[config.mk]
export PLATFORM = ihp-sg13g2
export DESIGN_NAME = fft_r2_iter
export DESIGN_NICKNAME = d
export VERILOG_FILES = /design/src/rtl/fft_r2_iter.sv
export SDC_FILE = /design/constraint.sdc
export NUM_CORES = 2
export LEC_CHECK = 0
export ABC_CLOCK_PERIOD_IN_PS = 15950
export BUFFER_PORTS_ARGS = -buffer_cell sg13g2_buf_2
export CORE_ASPECT_RATIO = 1.2
export CORE_MARGIN = 20
export CORE_UTILIZATION = 55
export CTS_CLUSTER_DIAMETER = 200
export DETAILED_ROUTE_END_ITERATION = 10
export GPL_TIMING_DRIVEN = 0
export PLACE_DENSITY = 0.74
export RECOVER_POWER = 25
export SLEW_MARGIN = 20
export SYNTH_ARGS = -nofsm -noshare
export SYNTH_HDL_FRONTEND = slang
export SYNTH_SLANG_ARGS = --single-unit
[constraint.sdc]
create_clock -name clk -period 15.95 [get_ports clk]
set_input_delay 3.19 -clock clk [delete_from_list [all_inputs] [get_ports clk]]
set_output_delay 3.19 -clock clk [all_outputs]
set_load 0.01 [all_outputs]
[src/rtl/fft_r2_iter.sv]
// Iterative in-place radix-2 DIT FFT core.
// Bit-reversed load, one butterfly per cycle, natural-order unload.
module fft_r2_iter #(
  parameter int N     = 32,
  parameter int W     = 8,
  parameter int TW    = 8,
  parameter int SCALE = 1
) (
  input  logic                    clk,
  input  logic                    rst_n,
  input  logic                    in_valid,
  input  logic [2*W-1:0]          in_data,
  output logic                    in_ready,
  output logic [$clog2(N)-2:0]    tw_idx,
  input  logic signed [TW-1:0]    tw_re,
  input  logic signed [TW-1:0]    tw_im,
  output logic                    out_valid,
  output logic [2*W-1:0]          out_data,
  output logic                    out_last,
  input  logic                    out_ready,
  output logic                    busy
);

  localparam int L  = $clog2(N);
  localparam int SW = $clog2(L);
  localparam int PW = W + TW + 1;

  localparam logic [L-1:0]  LAST  = L'(N - 1);
  localparam logic [L-2:0]  JLAST = (L-1)'(N/2 - 1);
  localparam logic [SW-1:0] SLAST = SW'(L - 1);

  typedef enum logic [1:0] {
    LOAD,
    CALC,
    UNLOAD
  } state_t;

  state_t         state;
  logic [L-1:0]   load_cnt;
  logic [L-1:0]   out_cnt;
  logic [L-2:0]   j;
  logic [SW-1:0]  s;
  logic [2*W-1:0] mem [N];

  function automatic logic [L-1:0] bitrev(
    input logic [L-1:0] v
  );
    for (int i = 0; i < L; i++)
      bitrev[i] = v[L-1-i];
  endfunction

  logic [L-1:0] jx;
  logic [L-1:0] half;
  logic [L-1:0] pos;
  logic [L-1:0] p;
  logic [L-1:0] q;
  logic [L-2:0] tw_c;

  assign jx   = {1'b0, j};
  assign half = L'(1) << s;
  assign pos  = jx & (half - 1'b1);
  assign p    = (((jx >> s) << s) << 1) | pos;
  assign q    = p | half;
  assign tw_c = (L-1)'(pos << (L - 1 - s));

  logic signed [W-1:0] ar;
  logic signed [W-1:0] ai;
  logic signed [W-1:0] br;
  logic signed [W-1:0] bi;

  assign {ai, ar} = mem[p];
  assign {bi, br} = mem[q];

  logic signed [PW-1:0] brx;
  logic signed [PW-1:0] bix;
  logic signed [PW-1:0] twr;
  logic signed [PW-1:0] twi;
  logic signed [PW-1:0] pr;
  logic signed [PW-1:0] pi;

  assign brx = PW'(br);
  assign bix = PW'(bi);
  assign twr = PW'(tw_re);
  assign twi = PW'(tw_im);
  assign pr  = brx * twr - bix * twi;
  assign pi  = brx * twi + bix * twr;

  // floor shift by TW-2 then keep W+1 bits is a plain slice
  logic signed [W:0] tr;
  logic signed [W:0] ti;

  assign tr = pr[TW-2 +: W+1];
  assign ti = pi[TW-2 +: W+1];

  logic signed [W+1:0] spr;
  logic signed [W+1:0] spi;
  logic signed [W+1:0] sqr;
  logic signed [W+1:0] sqi;

  assign spr = (W+2)'(ar) + (W+2)'(tr);
  assign spi = (W+2)'(ai) + (W+2)'(ti);
  assign sqr = (W+2)'(ar) - (W+2)'(tr);
  assign sqi = (W+2)'(ai) - (W+2)'(ti);

  logic [W-1:0] npr;
  logic [W-1:0] npi;
  logic [W-1:0] nqr;
  logic [W-1:0] nqi;

  assign npr = (SCALE != 0) ? spr[W:1] : spr[W-1:0];
  assign npi = (SCALE != 0) ? spi[W:1] : spi[W-1:0];
  assign nqr = (SCALE != 0) ? sqr[W:1] : sqr[W-1:0];
  assign nqi = (SCALE != 0) ? sqi[W:1] : sqi[W-1:0];

  logic unused_bits;
  assign unused_bits = ^{pr, pi, spr, spi, sqr, sqi};

  always_ff @(posedge clk) begin
    if (state == LOAD && in_valid) begin
      mem[bitrev(load_cnt)] <= in_data;
    end else if (state == CALC) begin
      mem[p] <= {npi, npr};
      mem[q] <= {nqi, nqr};
    end
  end

  always_ff @(posedge clk or negedge rst_n) begin
    if (!rst_n) begin
      state    <= LOAD;
      load_cnt <= '0;
      out_cnt  <= '0;
      s        <= '0;
      j        <= '0;
    end else begin
      unique case (state)
        LOAD: begin
          if (in_valid) begin
            load_cnt <= load_cnt + 1'b1;
            if (load_cnt == LAST)
              state <= CALC;
          end
        end
        CALC: begin
          j <= j + 1'b1;
          if (j == JLAST) begin
            s <= s + 1'b1;
            if (s == SLAST) begin
              s     <= '0;
              state <= UNLOAD;
            end
          end
        end
        UNLOAD: begin
          if (out_ready) begin
            out_cnt <= out_cnt + 1'b1;
            if (out_cnt == LAST)
              state <= LOAD;
          end
        end
        default: state <= LOAD;
      endcase
    end
  end

  assign in_ready  = (state == LOAD);
  assign out_valid = (state == UNLOAD);
  assign busy      = (state == CALC);
  assign out_last  = (state == UNLOAD) && (out_cnt == LAST);
  assign out_data  = (state == UNLOAD) ? mem[out_cnt] : '0;
  assign tw_idx    = (state == CALC) ? tw_c : '0;

endmodule

==> impl_metrics.py <==
metrics = {
    "outcome": {
        "run_status": "finished with violations",
        "violations": "fanout limit",
    },
    "logic_synthesis": {
        "ys_warn_count": 1,
        "synth_comb_area_leader": "compound AO/OA/AOI/OAI gates",
        "ys_ff_latch": 531,
        "synth-compound-area-share": 0.205,
        "syn_area_per_cell_um2": 14.2,
        "synth.largest_area_cell": "dfrbpq_1",
        "synth-simple-area-share": 0.203,
        "synth_flop_cell": "dfrbpq_1",
        "synth_mux_area_frac": 0.149,
        "synth_seq_area_share": 0.265,
        "synth_common_cells": "783 x nand2_1, 758 x o21ai_1, 617 x a21oi_1, 606 x buf_1, 531 x dfrbpq_1",
        "yosys.area.top_type_share": 0.265,
        "yosys.cell_count.top_type": "nand2_1",
        "syn_inst": 6921,
        "ys_types": 41,
        "synth_xor_xnor_area_share": 0.0801,
        "syn_area_um2": 98300,
        "synth.area.top_cells": "dfrbpq_1 26%, mux4_1 12%, o21ai_1 7.0%, xnor2_1 5.8%, nand2_1 5.8%",
    },
    "floorplan": {
        "num_io_pins": 60,
        "taps": 0,
        "die_w_um": 426,
        "die_h_um": 503,
        "core_um2": 176000,
        "start_util": 0.557,
        "rows": 121,
        "die-area_um2": 214000,
    },
    "setup_path": {
        "cp_common_cell": "buf_1",
        "cp-end-kind": "flip-flop",
        "startpoint_type": "flip-flop",
        "cpPeakStageDelay_ns": 0.46,
        "crit_cells": 41,
        "crit_family": "buffers and inverters",
        "r2r_cells": 41,
        "cp_max_fo": 8,
        "crit_path_top_delay_cell": "dlygate4sd3_1",
        "required_ns": 16.16,
        "cp.arrival_ns": 10.27,
        "criticalPathCategory": "flip-flop to flip-flop",
        "crit_buf_inv": 32,
    },
    "sta": {
        "slew_violations": 0,
        "fmax_ghz": 0.0994,
        "tightest_slew_ns": 0.855,
        "period_needed_ns": 10.06,
        "hold_viol": 0,
        "slew_headroom": 0.659,
        "skew_ns": 0.0234,
        "drv_fanout": 1,
        "rsz0062_at_grt": "false",
        "finalSetupTns_ns": 0,
        "min_period_over_period": 0.631,
        "setup_violations": 0,
    },
    "placement": {
        "place.gp.congestion": 0.771,
        "place_hpwl_um": 348000,
        "numPortBuffers": 43,
    },
    "finish": {
        "fillers": 9322,
        "fin_nets": 8154,
        "drive_above_1_share": 0.0599,
        "area_delta_synth_final_pct": 12.6,
    },
    "global_route": {
        "grt_pass1_wl_um": 542000,
        "grtUsagemetal4": 0.169,
        "metal2_usage": 0.492,
        "grt_busiest_layer": "Metal2",
        "track_usage": 0.237,
        "grt_pass1_vias": 57767,
        "gr-total-overflow": 0,
        "antenna_found_initial": 2,
        "grt_max_degree": 17,
        "use_metal3": 0.305,
    },
    "clock_network": {
        "cts_buffer_depth": 3,
        "cts_tree": "built",
        "h-tree-depth": 4,
        "postCtsSetupRepairBufs": 0,
        "tritoncts_num_sinks": 531,
        "path_clk_slew_ns": 0.03,
        "cts-root-buf": "buf_16",
        "cts_resized": 0,
        "cts_buffers": 84,
        "cts_hold_buf": 0,
        "insertion_delay_ns": 0.36,
    },
    "route": {
        "routedLengthmetal2_um": 141000,
        "metal4_length_um": 109000,
        "via_per_inst": 8.11,
        "initialDrtViolationCount": 10203,
        "route.metal3.wl_um": 142000,
        "ant_nets": 0,
        "drc": 0,
        "vias": 65928,
        "wire_per_inst_um": 50.3,
        "first_pass_iters": 10,
        "wl_um": 409000,
    },
    "min_path": {
        "holdPathStages": 1,
        "hold_class": "flip-flop to flip-flop",
    },
    "flow_run": {
        "drv_cap": 0,
    },
}
-- routing by layer --
layer | vias up | share of wire
Metal3 | 7571 | 0.35
Metal2 | 29514 | 0.34
Metal4 | 1624 | 0.27
Metal1 | 27219 | -
Metal5 | - | 0.041
-- worst reg2reg max path, delay by kind of cell, from the launching register on --
family          cells  stage delay (ns)
simple gates        1             0.09
mux                 1             0.25
flops               1             0.19
xor+xnor            2             0.54
compound gates      5             0.81
buf+inv            32             8.02
-- state kept, by name, summed over array words and instances (netlist names) --
name / flops
mem: 512
load_cnt: 5
out_cnt: 5
j: 4
s: 3
state: 2
-- logic make-up after synthesis --
family	after synthesis
muxes	475
xor gates and xnor gates	542
AOI/OAI and AO/OA	2034
buffers and inverters	1008
and+or+nand+nor	2330
other	1
DFF	531
-- worst paths after layout --
path	from	endpoint	slack (ns)
setup / recovery	j[0]$_DFFE_PN0P_	mem[30][12]$_DFFE_PP_	5.89
setup reg to reg	j[0]$_DFFE_PN0P_	mem[30][12]$_DFFE_PP_	5.89
hold / removal	load_cnt[3]$_DFFE_PN0P_	load_cnt[3]$_DFFE_PN0P_	0.29
min in group asynchronous	rst_n	out_cnt[0]$_DFFE_PN0P_	3.22
max in group asynchronous	rst_n	load_cnt[0]$_DFFE_PN0P_	12.39
hold reg to reg	load_cnt[3]$_DFFE_PN0P_	load_cnt[3]$_DFFE_PN0P_	0.29
-- stage by stage --
stage	hold WS (ns)	setup WS, ns	instances	util	cell area, um^2
global route	0.306	5.82	8132	0.628	111000
detailed placement	0.283	6.33	8032	0.604	106000
finish	0.291	5.89	8132	0.628	111000
global placement	0.281	7.02	7475	0.581	102000
floorplan	0.267	8.71	7432	-	102000
CTS	0.290	6.74	8130	0.629	111000
-- layout make-up --
cell class / count / area (um^2) / share of cell area
Sequential cell: 531 / 26000 / 0.235
Antenna cell: 2 / 10.9 / 0.0000983
Buffer: 930 / 9110 / 0.0823
Clock buffer: 98 / 4450 / 0.0402
Multi-Input combinational cell: 5381 / 62600 / 0.565
Tie cell: 512 / 3720 / 0.0336
Timing Repair Buffer: 600 / 4390 / 0.0396
Inverter: 78 / 435 / 0.00393
-- placed cells by master (no fill, tap or decap), types with 17 or more instances in the layout --
master	n
a21o_1	83
a21oi_1	617
a221oi_1	92
a22oi_1	471
and2_1	149
and3_1	63
and4_1	38
buf_1	1210
buf_16	105
buf_2	142
buf_4	101
buf_8	69
dfrbpq_1	531
inv_1	72
mux2_1	172
mux4_1	301
nand2_1	783
nand2b_1	119
nand3_1	209
nand4_1	50
nor2_1	526
nor2b_1	92
nor3_1	68
nor3_2	23
nor4_1	53
o21ai_1	758
or2_1	88
or3_1	17
tiehi	512
xnor2_1	396
xor2_1	146
Power is left out: the tool's default activity adds up to more than one toggle a clock period on the data nets, which glitch-free logic cannot reach.
